==> src/rtl/sram_req_pkg.sv <==
// Shared types for the SRAM request queue.
// sram_req_t stores one queued request: write flag, address and write data.
// The struct fields use the default 8-bit widths, so AW/DW stay at their
// defaults wherever this struct carries a request.
package sram_req_pkg;
    localparam int AW_DEF = 8;
    localparam int DW_DEF = 8;

    typedef struct packed {
        logic              we;
        logic [AW_DEF-1:0] addr;
        logic [DW_DEF-1:0] data;
    } sram_req_t;

    typedef enum logic {
        IDLE  = 1'b0,
        ISSUE = 1'b1
    } req_state_t;
endpackage

==> src/rtl/sram_req_fifo.sv <==
// DEPTH-entry synchronous FIFO of sram_req_t.
// Ports: clk, reset_n (async active-low), push/push_data, pop, head (current
// oldest entry), count (occupancy), full, empty.
// Push when full or pop when empty must be prevented by the caller.
module sram_req_fifo
    import sram_req_pkg::*;
#(
    parameter int DEPTH = 4
) (
    input  logic                   clk,
    input  logic                   reset_n,
    input  logic                   push,
    input  sram_req_t              push_data,
    input  logic                   pop,
    output sram_req_t              head,
    output logic [$clog2(DEPTH):0] count,
    output logic                   full,
    output logic                   empty
);
    localparam int PW = $clog2(DEPTH);

    sram_req_t     r_mem [DEPTH];
    logic [PW-1:0] r_wr_ptr;
    logic [PW-1:0] r_rd_ptr;
    logic [PW:0]   r_count;

    // Storage needs no reset; only pointers and occupancy define validity.
    always_ff @(posedge clk) begin
        if (push) begin
            r_mem[r_wr_ptr] <= push_data;
        end
    end

    // DEPTH is a power of two, so pointer overflow is the wrap.
    always_ff @(posedge clk or negedge reset_n) begin
        if (!reset_n) begin
            r_wr_ptr <= '0;
            r_rd_ptr <= '0;
            r_count  <= '0;
        end else begin
            if (push) begin
                r_wr_ptr <= r_wr_ptr + 1'b1;
            end
            if (pop) begin
                r_rd_ptr <= r_rd_ptr + 1'b1;
            end
            case ({push, pop})
                2'b10:   r_count <= r_count + 1'b1;
                2'b01:   r_count <= r_count - 1'b1;
                default: r_count <= r_count;
            endcase
        end
    end

    assign head  = r_mem[r_rd_ptr];
    assign count = r_count;
    assign full  = (r_count == (PW+1)'(DEPTH));
    assign empty = (r_count == '0);
endmodule

==> src/rtl/sram_req_queue.sv <==
// Request buffer in front of one port of the dual-port SRAM arbiter.
// Requests enter via req_valid/req_ready, are issued one at a time as
// registered level signals port_w/port_r/port_d/port_a held until
// port_pronto, and complete as a one-cycle rsp_valid strobe carrying
// rsp_we/rsp_addr/rsp_rdata. count reports occupancy (including the entry
// in flight, which is only popped on its pronto edge).
// Optional macro QUEUE_STATS_EN adds saturating counters stat_rd, stat_wr
// (completed reads/writes) and stat_full (cycles with req_valid && !req_ready).
//
// state | meaning
// IDLE  | no request on the port; load the FIFO head if one is waiting
// ISSUE | request held on the port until port_pronto is sampled high
module sram_req_queue
    import sram_req_pkg::*;
#(
    parameter int DEPTH = 4,
    parameter int AW    = AW_DEF,
    parameter int DW    = DW_DEF
) (
    input  logic                   clk,
    input  logic                   reset_n,
    input  logic                   req_valid,
    output logic                   req_ready,
    input  logic                   req_we,
    input  logic [AW-1:0]          req_addr,
    input  logic [DW-1:0]          req_wdata,
    output logic                   rsp_valid,
    output logic                   rsp_we,
    output logic [AW-1:0]          rsp_addr,
    output logic [DW-1:0]          rsp_rdata,
    output logic                   port_w,
    output logic                   port_r,
    output logic [DW-1:0]          port_d,
    output logic [AW-1:0]          port_a,
    input  logic [DW-1:0]          port_q,
    input  logic                   port_pronto,
    output logic [$clog2(DEPTH):0] count
`ifdef QUEUE_STATS_EN
    ,
    output logic [15:0]            stat_rd,
    output logic [15:0]            stat_wr,
    output logic [15:0]            stat_full
`endif
);
    req_state_t r_state, w_state_nxt;
    logic          r_port_w, w_port_w_nxt;
    logic          r_port_r, w_port_r_nxt;
    logic [DW-1:0] r_port_d, w_port_d_nxt;
    logic [AW-1:0] r_port_a, w_port_a_nxt;
    logic          r_rsp_valid, w_rsp_valid_nxt;
    logic          r_rsp_we, w_rsp_we_nxt;
    logic [AW-1:0] r_rsp_addr, w_rsp_addr_nxt;
    logic [DW-1:0] r_rsp_rdata, w_rsp_rdata_nxt;

    logic      w_push;
    logic      w_pop;
    logic      w_full;
    logic      w_empty;
    sram_req_t w_push_data;
    sram_req_t w_head;

    assign w_push      = req_valid && !w_full;
    assign w_push_data = '{we: req_we, addr: req_addr, data: req_wdata};

    sram_req_fifo #(.DEPTH(DEPTH)) u_fifo (
        .clk       (clk),
        .reset_n   (reset_n),
        .push      (w_push),
        .push_data (w_push_data),
        .pop       (w_pop),
        .head      (w_head),
        .count     (count),
        .full      (w_full),
        .empty     (w_empty)
    );

    always_comb begin
        w_state_nxt     = r_state;
        w_port_w_nxt    = r_port_w;
        w_port_r_nxt    = r_port_r;
        w_port_d_nxt    = r_port_d;
        w_port_a_nxt    = r_port_a;
        w_rsp_valid_nxt = 1'b0;
        w_rsp_we_nxt    = r_rsp_we;
        w_rsp_addr_nxt  = r_rsp_addr;
        w_rsp_rdata_nxt = r_rsp_rdata;
        w_pop           = 1'b0;
        case (r_state)
            IDLE: begin
                w_port_w_nxt = 1'b0;
                w_port_r_nxt = 1'b0;
                w_port_d_nxt = '0;
                w_port_a_nxt = '0;
                if (!w_empty) begin
                    w_port_w_nxt = w_head.we;
                    w_port_r_nxt = !w_head.we;
                    w_port_d_nxt = w_head.we ? w_head.data : '0;
                    w_port_a_nxt = w_head.addr;
                    w_state_nxt  = ISSUE;
                end
            end
            ISSUE: begin
                if (port_pronto) begin
                    // Head stays in the FIFO until now so count includes the request in flight.
                    w_pop           = 1'b1;
                    w_port_w_nxt    = 1'b0;
                    w_port_r_nxt    = 1'b0;
                    w_port_d_nxt    = '0;
                    w_port_a_nxt    = '0;
                    w_rsp_valid_nxt = 1'b1;
                    w_rsp_we_nxt    = r_port_w;
                    w_rsp_addr_nxt  = r_port_a;
                    w_rsp_rdata_nxt = r_port_w ? '0 : port_q;
                    w_state_nxt     = IDLE;
                end
            end
            default: w_state_nxt = IDLE;
        endcase
    end

    always_ff @(posedge clk or negedge reset_n) begin
        if (!reset_n) begin
            r_state     <= IDLE;
            r_port_w    <= 1'b0;
            r_port_r    <= 1'b0;
            r_port_d    <= '0;
            r_port_a    <= '0;
            r_rsp_valid <= 1'b0;
            r_rsp_we    <= 1'b0;
            r_rsp_addr  <= '0;
            r_rsp_rdata <= '0;
        end else begin
            r_state     <= w_state_nxt;
            r_port_w    <= w_port_w_nxt;
            r_port_r    <= w_port_r_nxt;
            r_port_d    <= w_port_d_nxt;
            r_port_a    <= w_port_a_nxt;
            r_rsp_valid <= w_rsp_valid_nxt;
            r_rsp_we    <= w_rsp_we_nxt;
            r_rsp_addr  <= w_rsp_addr_nxt;
            r_rsp_rdata <= w_rsp_rdata_nxt;
        end
    end

    assign req_ready = !w_full;
    assign port_w    = r_port_w;
    assign port_r    = r_port_r;
    assign port_d    = r_port_d;
    assign port_a    = r_port_a;
    assign rsp_valid = r_rsp_valid;
    assign rsp_we    = r_rsp_we;
    assign rsp_addr  = r_rsp_addr;
    assign rsp_rdata = r_rsp_rdata;

`ifdef QUEUE_STATS_EN
    logic [15:0] r_stat_rd;
    logic [15:0] r_stat_wr;
    logic [15:0] r_stat_full;

    always_ff @(posedge clk or negedge reset_n) begin
        if (!reset_n) begin
            r_stat_rd   <= '0;
            r_stat_wr   <= '0;
            r_stat_full <= '0;
        end else begin
            if (w_pop && r_port_r && (r_stat_rd != 16'hFFFF)) begin
                r_stat_rd <= r_stat_rd + 16'd1;
            end
            if (w_pop && r_port_w && (r_stat_wr != 16'hFFFF)) begin
                r_stat_wr <= r_stat_wr + 16'd1;
            end
            if (req_valid && w_full && (r_stat_full != 16'hFFFF)) begin
                r_stat_full <= r_stat_full + 16'd1;
            end
        end
    end

    assign stat_rd   = r_stat_rd;
    assign stat_wr   = r_stat_wr;
    assign stat_full = r_stat_full;
`endif
endmodule
==> config.mk <==
export PLATFORM = ihp-sg13g2
export DESIGN_NAME = sram_req_queue
export DESIGN_NICKNAME = d
export VERILOG_FILES = /design/src/rtl/sram_req_pkg.sv /design/src/rtl/sram_req_fifo.sv /design/src/rtl/sram_req_queue.sv
export SDC_FILE = /design/constraint.sdc
export NUM_CORES = 1
export LEC_CHECK = 0
export BUFFER_PORTS_ARGS = -buffer_cell sg13g2_buf_2
export CAP_MARGIN = 10
export CORE_MARGIN = 25
export CORE_UTILIZATION = 51
export DETAILED_ROUTE_END_ITERATION = 8
export PLACE_DENSITY = 0.72
export SLEW_MARGIN = 10
export SYNTH_ARGS = -nofsm -noshare
export SYNTH_HDL_FRONTEND = slang
export SYNTH_SLANG_ARGS = --single-unit
==> constraint.sdc <==
create_clock -name clk -period 1.7 [get_ports clk]
set_input_delay 0.34 -clock clk [delete_from_list [all_inputs] [get_ports clk]]
set_output_delay 0.34 -clock clk [all_outputs]
set_load 0.01 [all_outputs]
Word-level counts from Yosys, hierarchy flattened --
Memory sizes are Yosys's and may differ from the RTL's. Cells that the tools add are included.
Storage, ports and cells: register bits 44, bits in latches 0, memory bits (writable) 68, bits in read-only memories 0, input bits 29, output and inout port bits 40, word-level logic and storage cells 48, memories 1
Memory list:
- u_fifo.r_mem | words 4, bits a word 17, read ports 1, clocked after Yosys merged registers in 0, write ports 1, line sram_req_fifo.sv:22 | sram_req_t r_mem [DEPTH];
Cells by class: add/subtract/negate cells 4, multipliers 0, div/mod/pow operators 0, order comparisons 0, equal/unequal tests 4, shift operators 0, muxes and demuxes 20, bitwise gates (word level) 1, reduce and logical (&&, ||, !) cells 6
Operators by type and width (number):
- 8-bit 2-to-1 mux | 5
- 8-bit case mux with 2 select lines | 2
- 1-bit 2-to-1 mux | 9
- 1-bit case mux with 2 select lines | 3
- 3-bit case mux with 2 select lines | 1
- 2-bit by 1-bit adder with 2-bit output, second input constant | 2
- 3-bit by 1-bit adder with 3-bit output, second input constant | 1
- 3-bit equality test, second input constant | 1
- 3-bit logical NOT | 1
- 3-bit by 1-bit subtractor with 3-bit output, second input constant | 1
- 2-bit by 1-bit equality test with 1-bit output, second input constant | 1
- 2-bit equality test, second input constant | 1
- 1-bit logical NOT | 2
- 2-bit inequality test, second input constant | 1
- 2-bit AND reduction | 1
- 2-bit nonzero test | 1
- 1-bit logical AND | 1
- 1-bit inverter | 1

Logic depth before layout (Yosys ltp) --
Gate-level depths: netlist (run 1).
word-level depth 5, depth in mapped cells 7, gate-level depth less buffers 4

Modules after synthesis --
From an unflattened synthesis (run 1), not the netlist that was laid out.
Unflattened totals: cell total of the unflattened synthesis 326, area total of the unflattened synthesis 8901.4 µm²
Modules (own cells, without submodules):
- sram_req_fifo | times used 1, cells each 194, area each 5969.3 µm², sequential area each 3674.2 µm²
- sram_req_queue | times used 1, cells each 132, area each 2932.1 µm², sequential area each 1812.6 µm²

Worst setup path after synthesis (run 1) --
No wires, ideal clock.
path type register to register, from reg u_fifo.r_count[0] (netlist: u_fifo.count[0]), to mem u_fifo.r_mem[3][10] (netlist name), library setup time 0.122 ns, arrival 0.939 ns, data required time 1.578 ns, path slack 0.640 ns, stages on the path, launching flop included 8, path buffers 3, period minus slack after synthesis 1.060 ns, cells stage by stage dfrbpq_1 -> buf_16 -> nor2_2 -> nand2_2 -> and4_1 -> buf_8 -> buf_16 -> mux2_1
On the way: word-level cells in the longest chain between the ends 5
Ends and longest elaborated chain:
- start, declared | line sram_req_fifo.sv:25 | logic [PW:0] r_count;
- start signal, assigned | line sram_req_fifo.sv:48 | 2'b10: r_count <= r_count + 1'b1;
- start signal, assigned | line sram_req_fifo.sv:49 | 2'b01: r_count <= r_count - 1'b1;
- start signal, assigned | line sram_req_fifo.sv:50 | default: r_count <= r_count;
- 3-bit equality test | line sram_req_fifo.sv:57 | assign full = (r_count == (PW+1)'(DEPTH));
- 1-bit logical NOT
- named net req_ready | line sram_req_queue.sv:23 | output logic req_ready,
- 1-bit logical AND | line sram_req_queue.sv:62 | assign w_push = req_valid && !w_full;
- 1-bit 2-to-1 mux | line sram_req_fifo.sv:29 | if (push) begin
- 1-bit 2-to-1 mux (implied by the code) | line sram_req_fifo.sv:30 | r_mem[r_wr_ptr] <= push_data;
- end, declared | line sram_req_fifo.sv:22
The timed path passes the listed nets, and every way through them passes these cells.

Worst setup path after layout (run 1) --
from reg u_fifo.r_count[1] (netlist: u_fifo.count[1]), to mem u_fifo.r_mem[1][2] (netlist name)
On the way: word-level cells in the longest chain between the ends 5
Ends and longest elaborated chain (line):
- 3-bit equality test | sram_req_fifo.sv:57
- 1-bit logical NOT | sram_req_queue.sv:62
- 1-bit logical AND | sram_req_queue.sv:62
- 1-bit 2-to-1 mux | sram_req_fifo.sv:29
- 1-bit 2-to-1 mux (implied by the code) | sram_req_fifo.sv:30
No other way between the ends.

==> results of run 1 <==
[cell families after synthesis]
group                  Yosys count  share of synthesized area, %
XOR/XNOR                         7                          1.15
other                            1                        0.0818
multiplexers                    94                          23.3
AO/OA/AOI/OAI                   31                          3.72
AND/OR/NAND/NOR                 47                          4.89
flip-flops                     112                          61.9
buffers and inverters           34                          4.97
[layout by cell type (no fill, tap or decap)]
cell type and count:
nor2_1 2, and3_1 1, inv_1 14, buf_8 17, mux2_2 14, nor4_1 1, nand2_1 10, nor2b_1 2
nor2_2 1, mux4_1 17, tiehi 68, and4_1 2, or2_2 1, buf_4 2, buf_1 27, mux2_1 63
nand2b_1 8, a21oi_1 2, and4_2 1, nand2_2 1, a21o_1 9, dfrbpq_1 112, and2_1 10, o21ai_1 11
xnor2_1 7, a22oi_1 9, or2_1 1, buf_2 71, nand3_1 6
[through the flow]
step	instance area [µm²]	power [mW]
global route	10300	10.2
CTS	10300	9.78
detailed placement	9870	8.47
floorplan	9360	7.77
finish	10300	9.68
global placement	9870	8.40
[state kept, by name, summed over array words and instances (netlist names)]
| name | count |
|---|---|
| u_fifo.r_mem | 68 |
| port_a | 8 |
| port_d | 8 |
| rsp_addr | 8 |
| rsp_rdata | 8 |
| u_fifo.count | 3 |
| u_fifo.r_rd_ptr | 2 |
| u_fifo.r_wr_ptr | 2 |
| port_r | 1 |
| port_w | 1 |
| r_state | 1 |
| rsp_valid | 1 |
| rsp_we | 1 |
[final cells by class]
| class | count | area (µm²) | area share [%] |
|---|---|---|---|
| repair buffers | 100 | 878 | 8.56 |
| multi-input cells | 179 | 2940 | 28.6 |
| flip-flops and latches | 112 | 5490 | 53.5 |
| inverters | 14 | 76.2 | 0.743 |
| tie cells | 68 | 494 | 4.81 |
| clock buffers | 17 | 392 | 3.82 |
[worst max-delay path, cell delays in order, from the launching register on]
cell      delay (ns)
dfrbpq_1        0.25
nor2_2          0.07
nand2_2         0.07
and4_1          0.27
buf_1           0.26
mux2_2          0.23
[how the worst min path moves through the flow]
stage,end,slack (ns),depth (start not counted)
2_1_floorplan,u_fifo.r_wr_ptr[1]$_DFFE_PN0P_,0.28,1
3_3_place_gp,rsp_rdata[2]$_DFFE_PN0P_,0.27,2
3_5_place_dp,rsp_rdata[6]$_DFFE_PN0P_,0.27,2
4_1_cts,rsp_rdata[2]$_DFFE_PN0P_,0.17,3
5_1_grt,rsp_rdata[2]$_DFFE_PN0P_,0.16,3
6_report,rsp_rdata[2]$_DFFE_PN0P_,0.17,3
[where the power goes]
| group | switching [mW] | internal, mW | total, mW |
|---|---|---|---|
| Clock | 0.582 | 0.711 | 1.29 |
| Sequential | 0.491 | 5.29 | 5.78 |
| Combinational | 0.998 | 1.61 | 2.61 |
[metal layers]
metal	global-route usage (%)	up-vias	part of all wire (%)
Metal3	9.67	4	44
Metal1	-	1536	-
Metal4	0	0	0.11
Metal5	0	-	0
Metal2	14.9	1275	55
==> summary.md, run 1 <==
| Metric | Value |
|---|---|
| Outcome | `complete, but fails checks` |
| Violated checks | `fanout limit` |
| Post-synthesis instance total | `326` |
| Pins over their fanout limit | `1` |
| I/O Buffers | `68` |
| Warnings, synthesis | `1` |
| PD cells | `943 nW/µm²` |
| Peak VDD IR | `9610 µV` |
| Final core occ | `60.9%` |
| Max_slew headroom | `88.7%` |
| Drt drc | `0` |
| CP arrival | `1.49 ns` |
| Hold violation count in the final report | `0` |
| GP Congestion | `0.536` |
| Crit. End Element | `flop` |
| # IOs | `69` |
| Vias per inst | `5.74` |
| Yosys reg bits | `112` |
| Dominant cells by area after synthesis | `dfrbpq_1 (62%), mux2_1 (13%), mux4_1 (7.3%)` |
| Worst setup SP type | `flop` |
| Worst-path clk slew | `0.04 ns` |
| Routed wire length | `14,200 µm` |
| Worst slew pin tran | `0.283 ns` |
| FF-to-FF setup slack | `0.43 ns` |
| Metal3 wire length | `6310 µm` |
| Metal4 wire len | `15 µm` |
| Main synth FF type | `dfrbpq_1` |
| Hold Path Class | `input pin to flop` |
| Area share of the largest cell type after synthesis | `61.9%` |
| Synth cell types | `30` |
| Initial Utilization | `52.7%` |
| Setup crit start | `u_fifo.count[1]$_DFFE_PN0P_` |
| GRT Util Overall | `6.00%` |
| ANT nets after route | `0` |
| Final setup violation count | `0` |
| Reg-to-Reg Start | `u_fifo.count[1]$_DFFE_PN0P_` |
| Reg-to-reg endpoint | `u_fifo.r_mem[1][2]$_DFFE_PP_` |
| Nets | `521` |
| Setup ws final | `0.432 ns` |
| Cell area after synthesis | `8870 µm²` |
| Hold-fix buffers at CTS | `0` |
| Tcrit/Tclk final | `74.6%` |
| Chip height | `182 µm` |
| Global-route wire length before repair | `22,400 µm` |
| Fill cells | `800` |
| Cells on worst reg2reg path | `5` |
| Clk_skew | `0.00335 ns` |
| Cts repair resizes | `0` |
| Pin count of the biggest net entering global routing | `17` |
| Clock latency at the later pin of the worst-skew pair | `0.34 ns` |
| H-tree Lvls | `4` |
| Shortest period the worst path allows | `1.27 ns` |
| Chip Width | `182 µm` |
| Max-Cap Viols | `0` |
| Setup_tns | `0 ns` |
| Clock sink count | `112` |
| Hold_ws | `0.175 ns` |
| Grt total ovfl | `0` |
| Seq/Total Area, Yosys | `61.9%` |
| Drt initial violations | `103` |
| Number of CTS-inserted buffers | `17` |
| Via count | `2,815` |
| Synth Area per Inst | `27.2 µm²` |
| Initial antenna violation count | `0` |
| Critical Path RT | `1.92 ns` |
| Final Slew Violations | `0` |
| Layout Cells excl Fill | `490` |
| DIE AREA | `33,100 µm²` |
| Initial DRT Pass Iterations | `4` |
| Metal2 WL | `7860 µm` |
| Count leader, synth | `dfrbpq_1` |
| Hold Crit Start | `port_q[2]` |
| Post CTS Setup Buffer Count | `0` |
| Synth area leader | `dfrbpq_1` |
| Row count | `34` |
| Max frequency | `789 MHz` |
| CP max FO | `8` |
| Area of the core | `16,800 µm²` |
| Vias in the first global route | `3,169` |
| Placed cell count | `473` |
| RSZ-0062 raised after global routing | `false` |
| CP Class | `flop to flop` |
| Root buf cell | `buf_4` |
| Share of cells above drive strength 1 | `22.0%` |
| Wire length per cell | `28.9 µm` |
| P&R area growth vs syn | `15.7%` |
| HPWL after DPL | `11,100 µm` |
| Tap Count | `0` |
| Critical Path End | `u_fifo.r_mem[1][2]$_DFFE_PP_` |
| CTS tree | `done` |
| Leakage power total | `484 nW` |
| Most frequent cells after synthesis | `dfrbpq_1 (112), mux2_1 (63), mux4_1 (17)` |
| ANT cells | `0` |
| Longest Clk Path Bufs | `2` |
| DP Worst Slack | `0.393 ns` |
No activity file was read; power rests on OpenSTA's default activity.
==> inputs of run 2 (changes only) <==
ABC_AREA = 1   (was unset)
clock period = 1.3 ns   (was 1.7 ns; I/O delays follow)
==> run 2 against run 1 <==
Sequential power up 28%. Power increased by 29%. Via count up 39%. Sequential cell count stayed put. The flow still finishes with violations (fanout limit). Register-to-register slack worse by 0.34 ns.
==> summary.md, run 2 <==
| Metric | Value |
|---|---|
| Area share of the largest cell type after synthesis | `57.1%` |
| Synth cell types | `22` |
| CP max FO | `8` |
| Initial antenna violation count | `0` |
| Grt total ovfl | `0` |
| Seq/Total Area, Yosys | `57.1%` |
| Clock sink count | `112` |
| RSZ-0062 raised after global routing | `false` |
| Dominant cells by area after synthesis | `dfrbpq_1 (57%), o21ai_1 (13%), nand2_2 (6.1%)` |
| # IOs | `69` |
| Share of cells above drive strength 1 | `22.3%` |
| Wire length per cell | `22.7 µm` |
| GRT Util Overall | `6.35%` |
| Leakage power total | `506 nW` |
| Pins over their fanout limit | `1` |
| Biggest register | `u_fifo.r_mem` |
| Row count | `35` |
| Hold violation count in the final report | `0` |
| Metal4 wire len | `232 µm` |
| Critical Path RT | `1.50 ns` |
| Tap Count | `0` |
| Final setup violation count | `0` |
| Hold Path Class | `input pin to flop` |
| Metal3 wire length | `7660 µm` |
| Drt drc | `0` |
| Shortest period the worst path allows | `1.21 ns` |
| Warnings, synthesis | `1` |
| Vias in the first global route | `4,057` |
| Max reg flops | `68` |
| Max_slew headroom | `90.5%` |
| Setup_tns | `0 ns` |
| Layout Cells excl Fill | `716` |
| Routed wire length | `16,200 µm` |
| Crit. End Element | `flop` |
| I/O Buffers | `68` |
| Hold-fix buffers at CTS | `0` |
| Longest Clk Path Bufs | `2` |
| Vias per inst | `5.47` |
| Metal2 WL | `8340 µm` |
| Number of CTS-inserted buffers | `17` |
| Most frequent cells after synthesis | `o21ai_1 (137), dfrbpq_1 (112), nand2_1 (68)` |
| Worst-path clk slew | `0.04 ns` |
| CTS tree | `done` |
| Final Slew Violations | `0` |
| Yosys reg bits | `112` |
| Initial DRT Pass Iterations | `5` |
| CP Class | `flop to flop` |
| Most frequent cells in the layout | `o21ai_1 (137), dfrbpq_1 (112), buf_2 (78)` |
| Initial Utilization | `53.2%` |
| Count leader, synth | `o21ai_1` |
| Slowest cell on crit path | `dfrbpq_1` |
| PD cells | `1160 nW/µm²` |
| Chip height | `187 µm` |
| Pin count of the biggest net entering global routing | `17` |
| Final Power | `12.5 mW` |
| DR top layer | `Metal4` |
| Synth Area per Inst | `17.9 µm²` |
| Root buf cell | `buf_4` |
| CP arrival | `1.41 ns` |
| Outcome | `complete, but fails checks` |
| Chip Width | `187 µm` |
| Placed cell count | `699` |
| Via count | `3,916` |
| Peak VDD IR | `13,400 µV` |
| ANT cells | `0` |
| Drt initial violations | `136` |
| DIE AREA | `35,100 µm²` |
| Max stage delay on crit path | `0.21 ns` |
| Fill cells | `989` |
| Crit-path cells | `nor2_2, nand2_2, nand4_1, buf_4, buf_4, buf_1, nand2_2, o21ai_1` |
| Nets | `747` |
| Commonest non-fill, non-tap cell in the layout | `o21ai_1` |
| Tcrit/Tclk final | `92.7%` |
| Max frequency | `830 MHz` |
| HPWL after DPL | `12,900 µm` |
| H-tree Lvls | `4` |
| ANT nets after route | `0` |
| Violated checks | `fanout limit` |
| Area of the core | `18,000 µm²` |
| Cell area after synthesis | `9600 µm²` |
| Main synth FF type | `dfrbpq_1` |
| Worst setup SP type | `flop` |
| Clk_skew | `0.00652 ns` |
| Post-synthesis instance total | `536` |
| Clock latency at the later pin of the worst-skew pair | `0.34 ns` |
| Max-Cap Viols | `0` |
| Synth area leader | `dfrbpq_1` |
| Global-route wire length before repair | `26,100 µm` |
| GP Congestion | `0.528` |
| P&R area growth vs syn | `12.4%` |
| Worst slew pin tran | `0.237 ns` |
run 2: what timing repair did:
item | 4_1_cts | 5_1_grt
setup buffers | 0 | 0
gates resized for setup | 0 | 1
endpoints found under the setup margin | 0 | 1
run 2: final timing paths:
path / startpoint / cells after the start / to / slack, ns
max in group asynchronous: reset_n / 3 / u_fifo.r_rd_ptr[1]$_DFFE_PN0P_ / 0.81
min in group asynchronous: reset_n / 1 / rsp_rdata[7]$_DFFE_PN0P_ / 0.17
hold / removal: port_q[2] / 3 / rsp_rdata[2]$_DFFE_PN0P_ / 0.08
setup reg to reg: u_fifo.count[0]$_DFFE_PN0P_ / 8 / u_fifo.r_mem[2][14]$_DFFE_PP_ / 0.09
setup / recovery: u_fifo.count[0]$_DFFE_PN0P_ / 8 / u_fifo.r_mem[2][14]$_DFFE_PP_ / 0.09
hold reg to reg: u_fifo.r_mem[2][12]$_DFFE_PP_ / 2 / u_fifo.r_mem[2][12]$_DFFE_PP_ / 0.29
run 2: kinds of logic after synthesis:
kind of cell / count (synthesis) / share of synthesized area (%)
XOR/XNOR: 5 / 0.756
AND/OR/NAND/NOR: 153 / 14.2
AO/OA/AOI/OAI: 165 / 15.6
other: 1 / 0.0756
buffers and inverters: 100 / 12.2
flip-flops: 112 / 57.1
run 2: layout make-up:
| class | instances | area, µm² | share of cell area (%) |
|---|---|---|---|
| sequential | 112 | 5490 | 50.8 |
| timing repair buffer | 126 | 1090 | 10.1 |
| inverter | 70 | 390 | 3.62 |
| clock buffer | 17 | 392 | 3.63 |
| tie | 68 | 494 | 4.57 |
| multi-input combinational | 323 | 2930 | 27.2 |
run 2: per-layer routing:
layer | vias up | GRT usage [%]
Metal4 | 0 | 0
Metal5 | - | 0
Metal1 | 2117 | -
Metal3 | 51 | 10.7
Metal2 | 1748 | 15.1
run 2: report_power, final:
part | internal (mW) | total [mW] | switching (mW)
logic | 1.31 | 3.36 | 2.04
registers | 6.80 | 7.42 | 0.624
clock network | 0.930 | 1.71 | 0.778
total | 9.04 | 12.5 | 3.45
run 2: critical path, delay by kind of cell (launching register included):
family | cells | cell delay [ns]
flops | 1 | 0.21
simple gates | 4 | 0.40
compound gates | 1 | 0.05
buf+inv | 3 | 0.39
run 2: through the flow:
step / cell area [µm²] / utilization [%] / setup WS, ns / hold WS [ns]
after floorplan: 10100 / - / 0.380 / 0.267
after global placement: 10400 / 57.6 / 0.172 / 0.278
after detailed placement: 10400 / 57.6 / 0.0997 / 0.281
after CTS: 10800 / 59.8 / 0.0800 / 0.0642
after global routing: 10800 / 59.8 / 0.00289 / 0.0512
final: 10800 / 59.8 / 0.0946 / 0.0818
==> inputs of run 3 (changes only) <==
CELL_PAD_IN_SITES_DETAIL_PLACEMENT = 0   (was unset)
CELL_PAD_IN_SITES_GLOBAL_PLACEMENT = 2   (was unset)
CORE_UTILIZATION = 39   (was 51)
PLACE_DENSITY = 0.79   (was 0.72)
SKIP_LAST_GASP = 1   (was unset)
==> run 3 against run 2 <==
The run still ends with fanout limit unresolved. Hold slack improved by 0.045 ns. Global-route usage fell by 0.86 points. Clock-buffer cell count did not move. Sequential cell count did not move. Combinational power rose by 1%. Clock skew rose by 0.0014 ns. Sequential power barely moved. Via count fell by 0.79%. Fmax rose by 3.0%. Sequential share of layout area fell by 1.6 points. Largest power group unchanged.
==> summary.md, run 3 (synthesized netlist as in run 2, its figures left out) <==
| Metric | Value |
|---|---|
| Fill cells | `1,486` |
| Tap Count | `0` |
| P&R area growth vs syn | `16.1%` |
| Crit. End Element | `flop` |
| Root buf cell | `buf_8` |
| ANT cells | `0` |
| Clock sink count | `112` |
| Grt total ovfl | `0` |
| Number of CTS-inserted buffers | `17` |
| Commonest non-fill, non-tap cell in the layout | `o21ai_1` |
| H-tree Lvls | `4` |
| Layout Cells excl Fill | `714` |
| Row count | `41` |
| GRT Util Overall | `5.49%` |
| CP arrival | `1.33 ns` |
| Drt initial violations | `153` |
| Nets | `745` |
| Longest Clk Path Bufs | `2` |
| DR top layer | `Metal4` |
| Global-route wire length before repair | `26,800 µm` |
| Vias per inst | `5.44` |
| Drt drc | `0` |
| Vias in the first global route | `4,198` |
| Final setup violation count | `0` |
| Metal4 wire len | `57 µm` |
| Setup_tns | `0 ns` |
| Max_slew headroom | `91.1%` |
| Leakage power total | `873 nW` |
| Post CTS Setup Buffer Count | `0` |
| GP Congestion | `0.552` |
| I/O Buffers | `68` |
| Max-Cap Viols | `0` |
| HPWL after DPL | `13,400 µm` |
| Violated checks | `fanout limit` |
| Shortest period the worst path allows | `1.17 ns` |
| CTS tree | `done` |
| Initial DRT Pass Iterations | `4` |
| Routed wire length | `17,100 µm` |
| Family with the most delay on the worst path | `buffers and inverters` |
| CP Class | `flop to flop` |
| Critical Path RT | `1.46 ns` |
| Placed cell count | `697` |
| FF-to-FF setup slack | `0.13 ns` |
| Worst slew pin tran | `0.224 ns` |
| CP most frequent cell | `buf_1` |
| Crit-path cells | `buf_1, buf_1, buf_1, a21oi_1, o21ai_1, nand3_1, o21ai_1` |
| ANT nets after route | `0` |
| Pins over their fanout limit | `1` |
| Worst-path clk slew | `0.03 ns` |
| Chip Width | `207 µm` |
| Chip height | `207 µm` |
| Hold violation count in the final report | `0` |
| Worst setup SP type | `flop` |
| Wire length per cell | `24.0 µm` |
| Slowest cell on crit path | `dfrbpq_1` |
| Pin count of the biggest net entering global routing | `17` |
| Share of cells above drive strength 1 | `22.4%` |
| Initial Utilization | `39.6%` |
| CP max FO | `8` |
| Via count | `3,885` |
| Final Slew Violations | `0` |
| Max reg flops | `68` |
| Hold Path Class | `input pin to flop` |
| Clock latency at the later pin of the worst-skew pair | `0.30 ns` |
| Clk_skew | `0.00791 ns` |
| Hold_ws | `0.127 ns` |
| Max stage delay on crit path | `0.29 ns` |
| Max frequency | `855 MHz` |
| Biggest register | `u_fifo.r_mem` |
| Final Power | `13.6 mW` |
| # IOs | `69` |
| Peak VDD IR | `13,100 µV` |
| Worst path buffer plus inverter count | `3` |
| Metal2 WL | `8510 µm` |
| Most frequent cells in the layout | `o21ai_1 (137), dfrbpq_1 (112), buf_2 (78)` |
| RSZ-0062 raised after global routing | `false` |
| Tcrit/Tclk final | `90.0%` |
| PD cells | `1220 nW/µm²` |
| Area of the core | `24,300 µm²` |
| DIE AREA | `42,800 µm²` |
| Outcome | `complete, but fails checks` |
| Metal3 wire length | `8580 µm` |
| Initial antenna violation count | `0` |
-- run 3: cell count changes in the layout (fill, tap and decap cells not counted), sizes merged --
cell	delta
buf	-2
-- run 3: power by group --
part           switching [mW]  internal (mW)
clock                   0.924           1.84
combinational            2.07           1.32
sequential              0.604           6.81
total                    3.60           9.97
-- run 3: stage by stage --
| stage | area (µm²) | worst slack [ns] | utilization, % |
|---|---|---|---|
| 2_1_floorplan | 10100 | 0.380 | - |
| 6_report | 11200 | 0.130 | 46.0 |
| 4_1_cts | 11100 | 0.110 | 46.0 |
| 5_1_grt | 11200 | 0.0426 | 46.0 |
| 3_5_place_dp | 10400 | 0.136 | 42.9 |
| 3_3_place_gp | 10400 | 0.181 | 42.9 |
-- run 3: worst reg2reg max path, delay by kind of cell (launching register included) --
family / cells / stage delay, ns
buf+inv: 3 / 0.52
flops: 1 / 0.29
simple gates: 1 / 0.08
compound gates: 3 / 0.17
-- run 3: layout make-up --
type / instances / area [µm²] / share of cell area, %
flip-flops and latches: 112 / 5490 / 49.2
multi-input cells: 323 / 2930 / 26.3
repair buffers: 124 / 1100 / 9.84
clock buffers: 17 / 749 / 6.72
tie cells: 68 / 494 / 4.43
inverters: 70 / 390 / 3.50
-- run 3: worst paths after layout --
check | startpoint | end | depth (start not counted)
max in group asynchronous | reset_n | port_a[7]$_DFFE_PN0P_ | 2
setup / recovery | u_fifo.r_rd_ptr[0]$_DFFE_PN0P_ | port_a[7]$_DFFE_PN0P_ | 7
setup reg to reg | u_fifo.r_rd_ptr[0]$_DFFE_PN0P_ | port_a[7]$_DFFE_PN0P_ | 7
hold / removal | port_q[6] | rsp_rdata[6]$_DFFE_PN0P_ | 3
min in group asynchronous | reset_n | rsp_rdata[3]$_DFFE_PN0P_ | 1
hold reg to reg | u_fifo.r_mem[2][10]$_DFFE_PP_ | u_fifo.r_mem[2][10]$_DFFE_PP_ | 2
-- run 3: routing by layer --
| metal | GRT usage, % | vias up |
|---|---|---|
| Metal1 | - | 2108 |
| Metal2 | 12.3 | 1761 |
| Metal3 | 9.88 | 16 |
| Metal4 | 0 | 0 |
| Metal5 | 0 | - |
-- run 3: timing repair --
item	in CTS	in global routing
hold buffers	0	0
setup endpoints to repair	0	4
gates resized for setup	0	2
